## src/rtl/wb_fifo_master.sv

```systemverilog
// Command-FIFO-driven Wishbone classic master: one single WB cycle per command,
// read data (or ERR_WORD on error/timeout) pushed to a response FIFO.
module wb_fifo_master #(
    parameter int unsigned TIMEOUT  = 256,
    parameter logic [31:0] ERR_WORD = 32'hdeadbeef
) (
    input  logic        wb_clk,
    input  logic        wb_reset,
    input  logic        soft_rst,
    input  logic [31:0] cf_d,
    input  logic        cf_rdempty,
    output logic        cf_rd,
    output logic [31:0] rf_d,
    output logic        rf_wr,
    input  logic        rf_wrfull,
    output logic [31:0] m_adr,
    output logic [31:0] m_dat_o,
    input  logic [31:0] m_dat_i,
    output logic [3:0]  m_sel,
    output logic        m_we,
    output logic        m_cyc,
    output logic        m_stb,
    input  logic        m_ack,
    input  logic        m_err,
    input  logic        m_rty,
    output logic        busy,
    output logic        err_flag,
    input  logic        err_clr
);

    localparam int unsigned CNT_W = (TIMEOUT > 0) ? $clog2(TIMEOUT + 1) : 1;

    typedef enum logic [2:0] {
        IDLE = 3'd0,
        ADR  = 3'd1,
        DAT  = 3'd2,
        RSV  = 3'd3,
        BUS  = 3'd4,
        RTY  = 3'd5,
        RESP = 3'd6
    } state_t;

    state_t             state_reg;
    logic               we_reg;
    logic [3:0]         sel_reg;
    logic [31:0]        adr_reg;
    logic [31:0]        dat_reg;
    logic [31:0]        rdat_reg;
    logic               rf_wr_reg;
    logic               bus_reg;
    logic               err_flag_reg;
    logic [CNT_W-1:0]   tmo_cnt_reg;
    logic               timeout_hit;
    logic               in_fetch;

    // Fires on the edge at which the counter reaches TIMEOUT, so the bus
    // cycle (including retry gaps) lasts at most TIMEOUT clocks.
    generate
        if (TIMEOUT > 0) begin : g_tmo
            assign timeout_hit = ((state_reg == BUS) || (state_reg == RTY)) &&
                                 (tmo_cnt_reg == CNT_W'(TIMEOUT - 1));
        end else begin : g_no_tmo
            assign timeout_hit = 1'b0;
        end
    endgenerate

    assign in_fetch = (state_reg == IDLE) || (state_reg == ADR) || (state_reg == DAT);
    // A word is never popped while a reset is pending, so no command word is lost to it.
    assign cf_rd    = in_fetch && !cf_rdempty && !soft_rst && !wb_reset;

    assign rf_d     = rdat_reg;
    assign rf_wr    = rf_wr_reg;
    assign m_adr    = adr_reg;
    assign m_dat_o  = dat_reg;
    assign m_sel    = sel_reg;
    assign m_we     = we_reg;
    assign m_cyc    = bus_reg;
    assign m_stb    = bus_reg;
    assign busy     = (state_reg != IDLE);
    assign err_flag = err_flag_reg;

    always_ff @(posedge wb_clk or posedge wb_reset) begin
        if (wb_reset) begin
            state_reg    <= IDLE;
            we_reg       <= 1'b0;
            sel_reg      <= 4'h0;
            adr_reg      <= 32'h0;
            dat_reg      <= 32'h0;
            rdat_reg     <= 32'h0;
            rf_wr_reg    <= 1'b0;
            bus_reg      <= 1'b0;
            err_flag_reg <= 1'b0;
            tmo_cnt_reg  <= '0;
        end else if (soft_rst) begin
            state_reg    <= IDLE;
            we_reg       <= 1'b0;
            sel_reg      <= 4'h0;
            adr_reg      <= 32'h0;
            dat_reg      <= 32'h0;
            rdat_reg     <= 32'h0;
            rf_wr_reg    <= 1'b0;
            bus_reg      <= 1'b0;
            tmo_cnt_reg  <= '0;
            if (err_clr) begin
                err_flag_reg <= 1'b0;
            end
        end else begin
            rf_wr_reg <= 1'b0;
            if (err_clr) begin
                err_flag_reg <= 1'b0;
            end
            case (state_reg)
                IDLE: begin
                    if (cf_rd) begin
                        we_reg    <= cf_d[31];
                        sel_reg   <= cf_d[27:24];
                        state_reg <= ADR;
                    end
                end
                ADR: begin
                    if (cf_rd) begin
                        adr_reg   <= cf_d;
                        state_reg <= we_reg ? DAT : RSV;
                    end
                end
                DAT: begin
                    if (cf_rd) begin
                        dat_reg     <= cf_d;
                        bus_reg     <= 1'b1;
                        tmo_cnt_reg <= '0;
                        state_reg   <= BUS;
                    end
                end
                RSV: begin
                    // Holding here until there is room guarantees the RESP push never overflows.
                    if (!rf_wrfull) begin
                        bus_reg     <= 1'b1;
                        tmo_cnt_reg <= '0;
                        state_reg   <= BUS;
                    end
                end
                BUS: begin
                    tmo_cnt_reg <= tmo_cnt_reg + CNT_W'(1);
                    if (m_err || (timeout_hit && !m_ack)) begin
                        bus_reg      <= 1'b0;
                        err_flag_reg <= 1'b1;
                        if (we_reg) begin
                            state_reg <= IDLE;
                        end else begin
                            rdat_reg  <= ERR_WORD;
                            rf_wr_reg <= 1'b1;
                            state_reg <= RESP;
                        end
                    end else if (m_ack) begin
                        bus_reg <= 1'b0;
                        if (we_reg) begin
                            state_reg <= IDLE;
                        end else begin
                            rdat_reg  <= m_dat_i;
                            rf_wr_reg <= 1'b1;
                            state_reg <= RESP;
                        end
                    end else if (m_rty) begin
                        bus_reg   <= 1'b0;
                        state_reg <= RTY;
                    end
                end
                RTY: begin
                    tmo_cnt_reg <= tmo_cnt_reg + CNT_W'(1);
                    if (timeout_hit) begin
                        err_flag_reg <= 1'b1;
                        if (we_reg) begin
                            state_reg <= IDLE;
                        end else begin
                            rdat_reg  <= ERR_WORD;
                            rf_wr_reg <= 1'b1;
                            state_reg <= RESP;
                        end
                    end else begin
                        bus_reg   <= 1'b1;
                        state_reg <= BUS;
                    end
                end
                RESP: begin
                    state_reg <= IDLE;
                end
                default: begin
                    state_reg <= IDLE;
                end
            endcase
        end
    end

endmodule

```

## config.mk

```make
export PLATFORM = ihp-sg13g2
export DESIGN_NAME = wb_fifo_master
export DESIGN_NICKNAME = d
export VERILOG_FILES = /design/src/rtl/wb_fifo_master.sv
export SDC_FILE = /design/constraint.sdc
export NUM_CORES = 1
export LEC_CHECK = 0
export BUFFER_PORTS_ARGS = -buffer_cell sg13g2_buf_4
export CORE_UTILIZATION = 50
export DETAILED_ROUTE_END_ITERATION = 10
export PLACE_DENSITY = 0.89
export SLEW_MARGIN = 20
export SYNTH_ARGS = -nofsm -noshare
export SYNTH_HDL_FRONTEND = slang
export SYNTH_SLANG_ARGS = --single-unit
```

## constraint.sdc

```tcl
create_clock -name wb_clk -period 4.6 [get_ports wb_clk]
set_input_delay 0.92 -clock wb_clk [delete_from_list [all_inputs] [get_ports wb_clk]]
set_output_delay 0.92 -clock wb_clk [all_outputs]
set_load 0.1 [all_outputs]
```

# Word level (Yosys, flattened, before mapping)
# Cells that the tools add are included.
[word_totals]
ff_bits = 116
out_inout_bits = 107
[classes]
muxes = 53
n_reduce_logical = 30
add_sub_neg = 1
n_eq_ne = 15
[ops]
columns = ["op", "count"]
rows = [
  ["$mux 32", 11],
  ["$pmux 32 s2", 1],
  ["$mux 3", 10],
  ["$mux 9", 3],
  ["$pmux 9 s3", 1],
  ["$mux 1", 20],
  ["$ne 3x3->1 const B", 6],
  ["$pmux 3 s6", 1],
  ["$mux 4", 3],
  ["$reduce_and 5->1", 2],
  ["$add 9x1->9 const B", 1],
  ["$eq 9x8->1 const B", 1],
  ["$ne 4x3->1 const B", 2],
  ["$reduce_bool 2->1", 4],
  ["$eq 3x2->1 const B", 2],
  ["$eq 3x3->1 const B", 2],
  ["$reduce_and 2->1", 3],
  ["$reduce_bool 3->1", 2],
  ["$logic_and 1x1->1", 5],
  ["$ne 5x4->1 const B", 1],
  ["$reduce_bool 5->1", 1],
  ["$logic_not 1->1", 4],
  ["$logic_or 1x1->1", 4],
  ["$pmux 1 s2", 2],
  ["other kinds (7)", 7],
]

# Depth between registers and ports, before layout
# Gate-level depths: netlist of the first run.
[depth]
word_depth = 9
ltp_mapped = 9
depth_no_buf = 5

# Least setup slack after synthesis of the first run
# Ideal clock, no wire load.
[synth_path]
path_kind = "input to output"
start = "in soft_rst"
end = "out cf_rd"
t_required_ns = 3.680
arrival_ns = 2.112
n_path_buf = 1
stages = 3
slack_ns = 1.568
path_cell_list = "buf_1 > or3_1 > nor3_1"
[synth_via]
elab_chain_cells = 3
[synth_lines]
columns = ["element", "line_no", "text"]
rows = [
  ["from (decl)", "9", "input logic soft_rst,"],
  ["$logic_not 1->1", "69", "assign cf_rd = in_fetch && !cf_rdempty && !soft_rst && !wb_reset;"],
  ["$logic_and 1x1->1 (2 in series)", "69", ""],
  ["to (decl)", "12", "output logic cf_rd,"],
]
# No other way between the ends.

# Worst setup path after layout of the first run
# Ends and elaborated chain as after synthesis.

==> results of run 1 <==
==> layout make-up <==
type                            instances  area share, %
Timing Repair Buffer                  238           21.9
Clock inverter                         12          0.473
Multi-Input combinational cell        388           25.4
Clock buffer                           49           10.9
Inverter                                4          0.158
Sequential cell                       116           41.1
==> Yosys cell counts (all sizes together) <==
library cell / count
or3: 3
mux2: 6
nor4: 5
and2: 7
inv: 4
nand2b: 4
dfrbpq: 116
nor2: 64
buf: 47
nand2: 140
nor3: 27
nand3: 4
a21oi: 73
nor2b: 11
a22oi: 10
and3: 3
and4: 2
nand4: 2
a21o: 2
or2: 5
o21ai: 20
==> worst paths after layout <==
check / from / to / slack (ns) / cells past startpoint
max: soft_rst / cf_rd / 2.22 / 4
min: m_adr[6] / m_adr[6] / 0.30 / 2
max reg2reg: tmo_cnt_reg[0] / rf_d[10] / 2.74 / 7
min reg2reg: m_adr[6] / m_adr[6] / 0.30 / 2
max in group asynchronous: wb_reset / m_dat_o[7] / 2.82 / 6
min in group asynchronous: wb_reset / m_adr[26] / 0.89 / 2
==> routing by layer <==
layer,global-route usage [%],vias to the layer above
Metal4,0.0895,4
Metal3,15.8,151
Metal5,0,-
Metal1,-,2423
Metal2,28.1,2217
==> critical path, stage by stage <==
cell	delay (ns)
buf_4	0.07
or3_1	0.16
nor3_1	0.11
buf_4	0.20
==> cells by family (layout without fill, tap and decap cells) <==
kind of cell | after synthesis | in the layout | synth area share (%)
and+or+nand+nor | 277 | 277 | 25.1
AOI/OAI and AO/OA | 105 | 105 | 10.2
muxes | 6 | 6 | 1.13
buffers and inverters | 51 | 303 | 4.79
DFF | 116 | 116 | 58.8
==> power breakdown <==
part           internal, mW  total (mW)  switching (mW)
Combinational        0.0570       0.151          0.0942
Sequential             1.38        1.39         0.00576
Clock                  1.04        1.45           0.411
Total                  2.47        2.98           0.510
==> metrics.txt, run 1 <==
status finished, violations left; failing checks max-fanout violations; register bit total from synthesis 116; initial antenna violation count 0; Metal4 WL 853 µm; largest net degree at the start of global routing 17; Clock Pin Slew Worst Setup and Hold Paths 0.02 ns; max_slew headroom 88.3%; Mapped Cells 555; dpl ws 2.21 ns; Leak 461 nW; die height 174 µm; Num CTS Buffers 49; CP Class in2out; startpoint type of the worst setup path input port; Via density 5.94; most common cell after layout, fill and taps aside buf_4; Fillers 728; Post-Route WL 23700 µm; IO buf count 179; Final nets 870; maximum vdd drop 3080 µV; via count 4795; vias in the first global route 4984; Final Max Tran Viols 0; CP Max Fanout 8; ant diodes 0; # setup viols final 0; worst path required time 3.68 ns; cts hold-fix bufs 0; critical path capture point type output port; WHS 0.301 ns; fin cells 807; syn_nets 628; Setup TNS 0 ns; syn_area_per_cell 17.4 µm²; PostCTS Resize Cnt 0; worst-margin pin slew 0.293 ns; num tapcells 0; post-layout util 73.2%; Tot GR Track Use 10.6%; Top Ports 180; Iter 0 DRT Violations 346; Warnings, synthesis 1; drc violations 0; Area contributors post-synth dfrbpq_1 59%, nand2_1 11%, a21oi_1 6.8%, nor3_2 3.5%, nor2_1 3.3%; WL Metal2 12600 µm; drt wl/cell 29.3 µm; WL Metal3 10100 µm; Synth cell types 28; die area 30300 µm²; crit path time final 2.38 ns; Reg area 5680 µm²; gr ovfl total 0; layout cell share with drive strength beyond 1 33.6%; row cnt 36; fmax 420 MHz; CTS tree built; PwrDens 216 nW/µm²; RSZ-0062 raised after global routing no; max-fanout violation count 1; multi-input logic area 3520 µm²; DRT antenna net count 0; first-pass GRT wire length 36600 µm; total iterations of the first detailed-routing run 4; Post-Syn Area 9660 µm²; H-tree depth 5; maximum capacitance violations 0; P&R area growth vs syn 43.0%; # Post-CTS Setup Buffers 0; Placed Cells 746; top layer in use Metal5; clock tree sinks 116; dpl hpwl 17900 µm; critical path arrival 1.46 ns; Root Driver buf_8; share of the synthesized area in the top cell type 58.8%; final hold vios 0; Longest Clk Path Bufs 3; Tot Pwr 2.98 mW; Initial Util 51.2%; clock skew 0.00766 ns; largest area contributor in the netlist dfrbpq_1; worst skew pair latency 0.37 ns; core area 18900 µm²; final setup margin 2.22 ns; GP Congestion 0.604; Area after DPL 12200 µm²; design area 13800 µm²; Seq/Total Area, Yosys 58.8%; crit share post-route 51.8%; Hold/Removal Path Class reg2reg; Chip Width 174 µm; most frequent cells in the layout 179 x buf_4, 140 x nand2_1, 116 x dfrbpq_1, 72 x a21oi_1, 59 x buf_1
Power figures use the tool's default switching activity.
==> run 2: changes to the inputs <==
- CORE_UTILIZATION: 50 -> 47
- PLACE_DENSITY: 0.89 -> 0.88
- clock period: 4.6 -> 2 ns (I/O delays scaled with it)
==> run 2 against run 1 <==
Effect of this change: the run still ends with max-fanout violations unresolved; sequential power rose by 130%; register-to-register slack got worse by 2.4 ns; hold slack worse by 0.12 ns; critical path depth grew 2; first-iteration DRC count down 7.8%; largest cell class unchanged.
==> metrics.txt, run 2 (same netlist as run 1, synthesis figures left out) <==
die height 178 µm (was 174 µm); GP Congestion 0.580 (was 0.604); die area 31800 µm² (was 30300 µm²); Crit-path slowest cell nand4_1 (was buf_4); gr ovfl total 0 (unchanged); Clock Pin Slew Worst Setup and Hold Paths 0.02 ns (about the same); PwrDens 495 nW/µm² (was 216 nW/µm²); Chip Width 178 µm (was 174 µm); first-pass GRT wire length 37600 µm (was 36600 µm); status finished, violations left (unchanged); Leak 521 nW (was 461 nW); worst path required time 2.23 ns (was 3.68 ns); worst skew pair latency 0.36 ns (was 0.37 ns); clock tree sinks 116 (unchanged); maximum capacitance violations 0 (unchanged); Hold/Removal Path Class in2reg (was reg2reg); critical path buffer and inverter count 1 (was 2); crit-path leading delay family simple AND/OR/NAND/NOR gates (was buffers and inverters); PostCTS Resize Cnt 0 (unchanged); largest net degree at the start of global routing 17 (unchanged); layout cell share with drive strength beyond 1 33.8% (was 33.6%); Post-Route WL 24400 µm (was 23700 µm); CP Class reg2reg (was in2out); Initial Util 48.3% (was 51.2%); crit path from tmo_cnt_reg[1] (was soft_rst); num tapcells 0 (unchanged); cts hold-fix bufs 0 (unchanged); initial antenna violation count 0 (unchanged); via count 4981 (was 4795); H-tree depth 5 (unchanged); crit path time final 1.68 ns; max-fanout violation count 1 (unchanged); Max stage delay on crit path 0.31 ns (was 0.20 ns); core area 20000 µm² (was 18900 µm²); # setup viols final 0 (unchanged); final hold vios 0 (unchanged); ant diodes 0 (unchanged); hold path startpoint soft_rst (was m_adr[6]); maximum vdd drop 5970 µV (was 3080 µV); Top Ports 180 (unchanged); CP Max Fanout 8 (unchanged); Num CTS Buffers 49 (unchanged); dpl hpwl 18300 µm (was 17900 µm); WHS 0.185 ns (was 0.301 ns); startpoint type of the worst setup path register (was input port); Final nets 877 (was 870); P&R area growth vs syn 43.6% (was 43.0%); most common cell after layout, fill and taps aside buf_4 (unchanged); critical path capture point type register (was output port); worst-margin pin slew 0.363 ns (was 0.293 ns); critical path arrival 1.90 ns (was 1.46 ns); IO buf count 179 (unchanged); Root Driver buf_8 (unchanged); failing checks max-fanout violations (unchanged); Iter 0 DRT Violations 319 (was 346); Fillers 865 (was 728); RSZ-0062 raised after global routing no (unchanged); Setup TNS 0 ns (unchanged); drt wl/cell 30.0 µm (was 29.3 µm); total iterations of the first detailed-routing run 5 (was 4); DRT antenna net count 0 (unchanged); Final Max Tran Viols 0 (unchanged); vias in the first global route 5202 (was 4984); Longest Clk Path Bufs 3 (unchanged); CTS tree built (unchanged); worst-path cell chain and4_1 -> nand4_1 -> a21oi_2 -> buf_1 -> nor2_2 -> nor3_2 (was buf_4 -> or3_1 -> nor3_1 -> buf_4); clock skew 0.00710 ns (was 0.00766 ns); most frequent cells in the layout 179 x buf_4, 140 x nand2_1, 116 x dfrbpq_1, 72 x a21oi_1, 63 x buf_1 (was 179 x buf_4, 140 x nand2_1, 116 x dfrbpq_1, 72 x a21oi_1, 59 x buf_1); Via density 6.12 (was 5.94); crit share post-route 83.9%; max_slew headroom 85.5% (was 88.3%); Tot GR Track Use 10.5% (was 10.6%); row cnt 37 (was 36); # Post-CTS Setup Buffers 0 (unchanged); fmax 596 MHz; reg2reg start tmo_cnt_reg[1] (was tmo_cnt_reg[0]); drc violations 0 (unchanged)
run 2: worst register-to-register path, delay by kind of cell, from the launching register on:
| family | cells | stage delay, ns |
|---|---|---|
| simple gates | 4 | 0.75 |
| compound gates | 1 | 0.26 |
| buf+inv | 1 | 0.28 |
| flops | 1 | 0.24 |
run 2: path summary, 6_finish.rpt:
path,end,slack (ns),cells past startpoint
max,rf_d[11],0.32,6
min in group asynchronous,state_reg[0],0.30,2
min reg2reg,tmo_cnt_reg[8],0.30,1
max in group asynchronous,m_adr[3],1.05,5
min,m_sel[3],0.19,2
max reg2reg,rf_d[11],0.32,6
run 2: cell type report:
| cell class | count | area, µm² | area share [%] |
|---|---|---|---|
| Sequential cell | 116 | 5680 | 41.0 |
| Multi-Input combinational cell | 388 | 3520 | 25.3 |
| Timing Repair Buffer | 245 | 3080 | 22.2 |
| Clock buffer | 49 | 1500 | 10.8 |
| Clock inverter | 12 | 65.3 | 0.471 |
| Inverter | 4 | 23.6 | 0.170 |
run 2: routing by layer:
layer | vias to the layer above | track usage [%] | routed length, µm
Metal5 | - | 0 | 36
Metal4 | 5 | 0.681 | 1060
Metal3 | 174 | 15.2 | 10300
Metal2 | 2354 | 27.5 | 13100
Metal1 | 2448 | - | -
run 2: per-stage QoR:
stage | cells | util (%) | cell area, µm² | power [mW] | worst slack, ns
2_1_floorplan | 555 | - | 9660 | 3.40 | 0.00768
3_3_place_gp | 753 | 61.5 | 12300 | 3.55 | 0.486
3_5_place_dp | 753 | 61.5 | 12300 | 3.56 | 0.384
4_1_cts | 814 | 69.4 | 13900 | 6.89 | 0.324
5_1_grt | 814 | 69.4 | 13900 | 7.05 | 0.137
6_report | 814 | 69.4 | 13900 | 6.87 | 0.322
run 2: report_power, final:
part	internal [mW]	switching, mW
clock	2.38	0.944
sequential	3.18	0.0133
combinational	0.133	0.218
total	5.69	1.18
==> run 3: changes to the inputs <==
- clock period: 2 -> 1.5 ns (I/O delays scaled with it)
==> run 3 against run 2 <==
Effect of this change: the flow still finishes with violations (max-fanout violations); global-route usage is 0.21 points lower; non-clock buffer count up 8; flip-flop and latch count is the same; sequential power increased by 33%; critical path type is now reg2out; die area unchanged; highest routed layer is now Metal4; setup slack worse by 0.25 ns; register-to-register slack got worse by 0.18 ns; final area grew 0.80%; combinational power rose by 33%; total power increased by 33%; clock power is 33% higher.
==> metrics.txt, run 3 (same netlist as run 1, synthesis figures left out) <==
R2R depth 8 (was 6); Iter 0 DRT Violations 312 (was 319); P&R area growth vs syn 44.8% (was 43.6%); worst-margin pin slew 0.264 ns (was 0.363 ns); max_slew headroom 89.5% (was 85.5%); most common cell after layout, fill and taps aside buf_4 (unchanged); worst path required time 1.20 ns (was 2.23 ns); GP Congestion 0.583 (was 0.580); ant diodes 0 (unchanged); worst skew pair latency 0.36 ns (about the same); Initial Util 48.3% (unchanged); Hold/Removal Path Class in2reg (unchanged); initial antenna violation count 0 (unchanged); DRT antenna net count 0 (unchanged); RR Endpoint rf_d[29] (was rf_d[11]); core area 20000 µm² (unchanged); RSZ-0062 raised after global routing no (unchanged); failing checks max-fanout violations (unchanged); total iterations of the first detailed-routing run 4 (was 5); first-pass GRT wire length 37000 µm (was 37600 µm); die area 31800 µm² (unchanged); gr ovfl total 0 (unchanged); Tot GR Track Use 10.3% (was 10.5%); most frequent cells in the layout 181 x buf_4, 140 x nand2_1, 116 x dfrbpq_1, 72 x a21oi_1, 62 x buf_1 (was 179 x buf_4, 140 x nand2_1, 116 x dfrbpq_1, 72 x a21oi_1, 63 x buf_1); fmax 701 MHz; Final Max Tran Viols 0 (unchanged); Chip Width 178 µm (unchanged); status finished, violations left (unchanged); # setup viols final 0 (unchanged); clock skew 0.00856 ns (was 0.00710 ns); Leak 510 nW (was 521 nW); dpl hpwl 18000 µm (was 18300 µm); clock tree sinks 116 (unchanged); H-tree depth 5 (unchanged); startpoint type of the worst setup path register (unchanged); num tapcells 0 (unchanged); Top Ports 180 (unchanged); Via density 6.00 (was 6.12); Tot Pwr 9.16 mW (was 6.87 mW); Clock Pin Slew Worst Setup and Hold Paths 0.02 ns (about the same); die height 178 µm (unchanged); Longest Clk Path Bufs 3 (unchanged); hold path cells 3 (was 2); via count 4929 (was 4981); CP Max Fanout 7 (was 8); Post-Route WL 23900 µm (was 24400 µm); crit path time final 1.43 ns; IO buf count 179 (unchanged); CTS tree built (unchanged); Final nets 885 (was 877); PwrDens 655 nW/µm² (was 495 nW/µm²); drt wl/cell 29.1 µm (was 30.0 µm); critical path arrival 1.13 ns (was 1.90 ns); max-fanout violation count 1 (unchanged); final hold vios 0 (unchanged); row cnt 37 (unchanged); vias in the first global route 5091 (was 5202); crit path from state_reg[0] (was tmo_cnt_reg[1]); reg2reg start tmo_cnt_reg[0] (was tmo_cnt_reg[1]); Setup TNS 0 ns (unchanged); setup slack, reg-to-reg 0.14 ns (was 0.32 ns); largest net degree at the start of global routing 17 (unchanged); layout cell share with drive strength beyond 1 34.7% (was 33.8%); hold path startpoint cf_d[23] (was soft_rst); CP Class reg2out (was reg2reg); hold path endpoint m_dat_o[23] (was m_sel[3]); crit share post-route 95.1%; Root Driver buf_8 (unchanged); critical path capture point type output port (was register); maximum capacitance violations 0 (unchanged); drc violations 0 (unchanged); Num CTS Buffers 49 (unchanged); Fillers 870 (was 865); maximum vdd drop 12100 µV (was 5970 µV)
-- run 3: changes by cell type in the layout (fill, tap and decap cells not counted), sizes merged --
cell / before / now
buf: 294 / 302
-- run 3: worst max-delay path by stage --
stage | to | slack [ns] | cells past startpoint
6_report | cf_rd | 0.07 | 4
5_1_grt | cf_rd | 0.03 | 4
4_1_cts | cf_rd | 0.07 | 4
3_5_place_dp | rf_d[25] | 0.008 | 7
3_3_place_gp | m_adr[22] | 0.20 | 6
2_1_floorplan | cf_rd | 0.13 | 3
-- run 3: what timing repair did --
action,4_1_cts,5_1_grt
hold buffers,0,0
resized for setup,0,2
setup buffers,1,1
setup endpoints to repair,3,11
pin swaps,1,0
-- run 3: layer usage --
layer	vias up	share of wire, %	GRT usage, %	wire length (µm)
Metal1	2451	-	-	-
Metal2	2314	53	26.7	12700
Metal3	164	44	15.5	10500
Metal4	0	3.1	0.0993	735
Metal5	-	0	0	0
-- run 3: final cells by class --
class	instances	area, µm²	share of cell area (%)
inverter	4	27.2	0.195
multi-input combinational	388	3520	25.2
sequential	116	5680	40.6
clock buffer	49	1500	10.8
clock inverter	12	65.3	0.467
timing repair buffer	253	3180	22.8
-- run 3: power by group --
part	switching (mW)	total (mW)	internal, mW
registers	0.0185	4.25	4.23
logic	0.288	0.468	0.180
clock network	1.27	4.44	3.18
total	1.57	9.16	7.59
-- run 3: stage by stage --
stage               hold slack [ns]  utilization (%)  instances  worst slack [ns]  cell area (µm²)
floorplan                     0.270                -        555             0.132             9670
global placement              0.284             61.9        757             0.199            12400
finish                        0.114             69.9        822            0.0729            14000
detailed placement            0.288             62.0        759           0.00767            12400
CTS                          0.0935             69.8        821            0.0726            14000
global route                 0.0965             69.9        822            0.0292            14000
-- run 3: worst max-delay path: stages (launching register included) --
cell and delay [ns]:
dfrbpq_1 0.23, buf_1 0.12, and2_1 0.10, nor3_2 0.11, buf_4 0.20
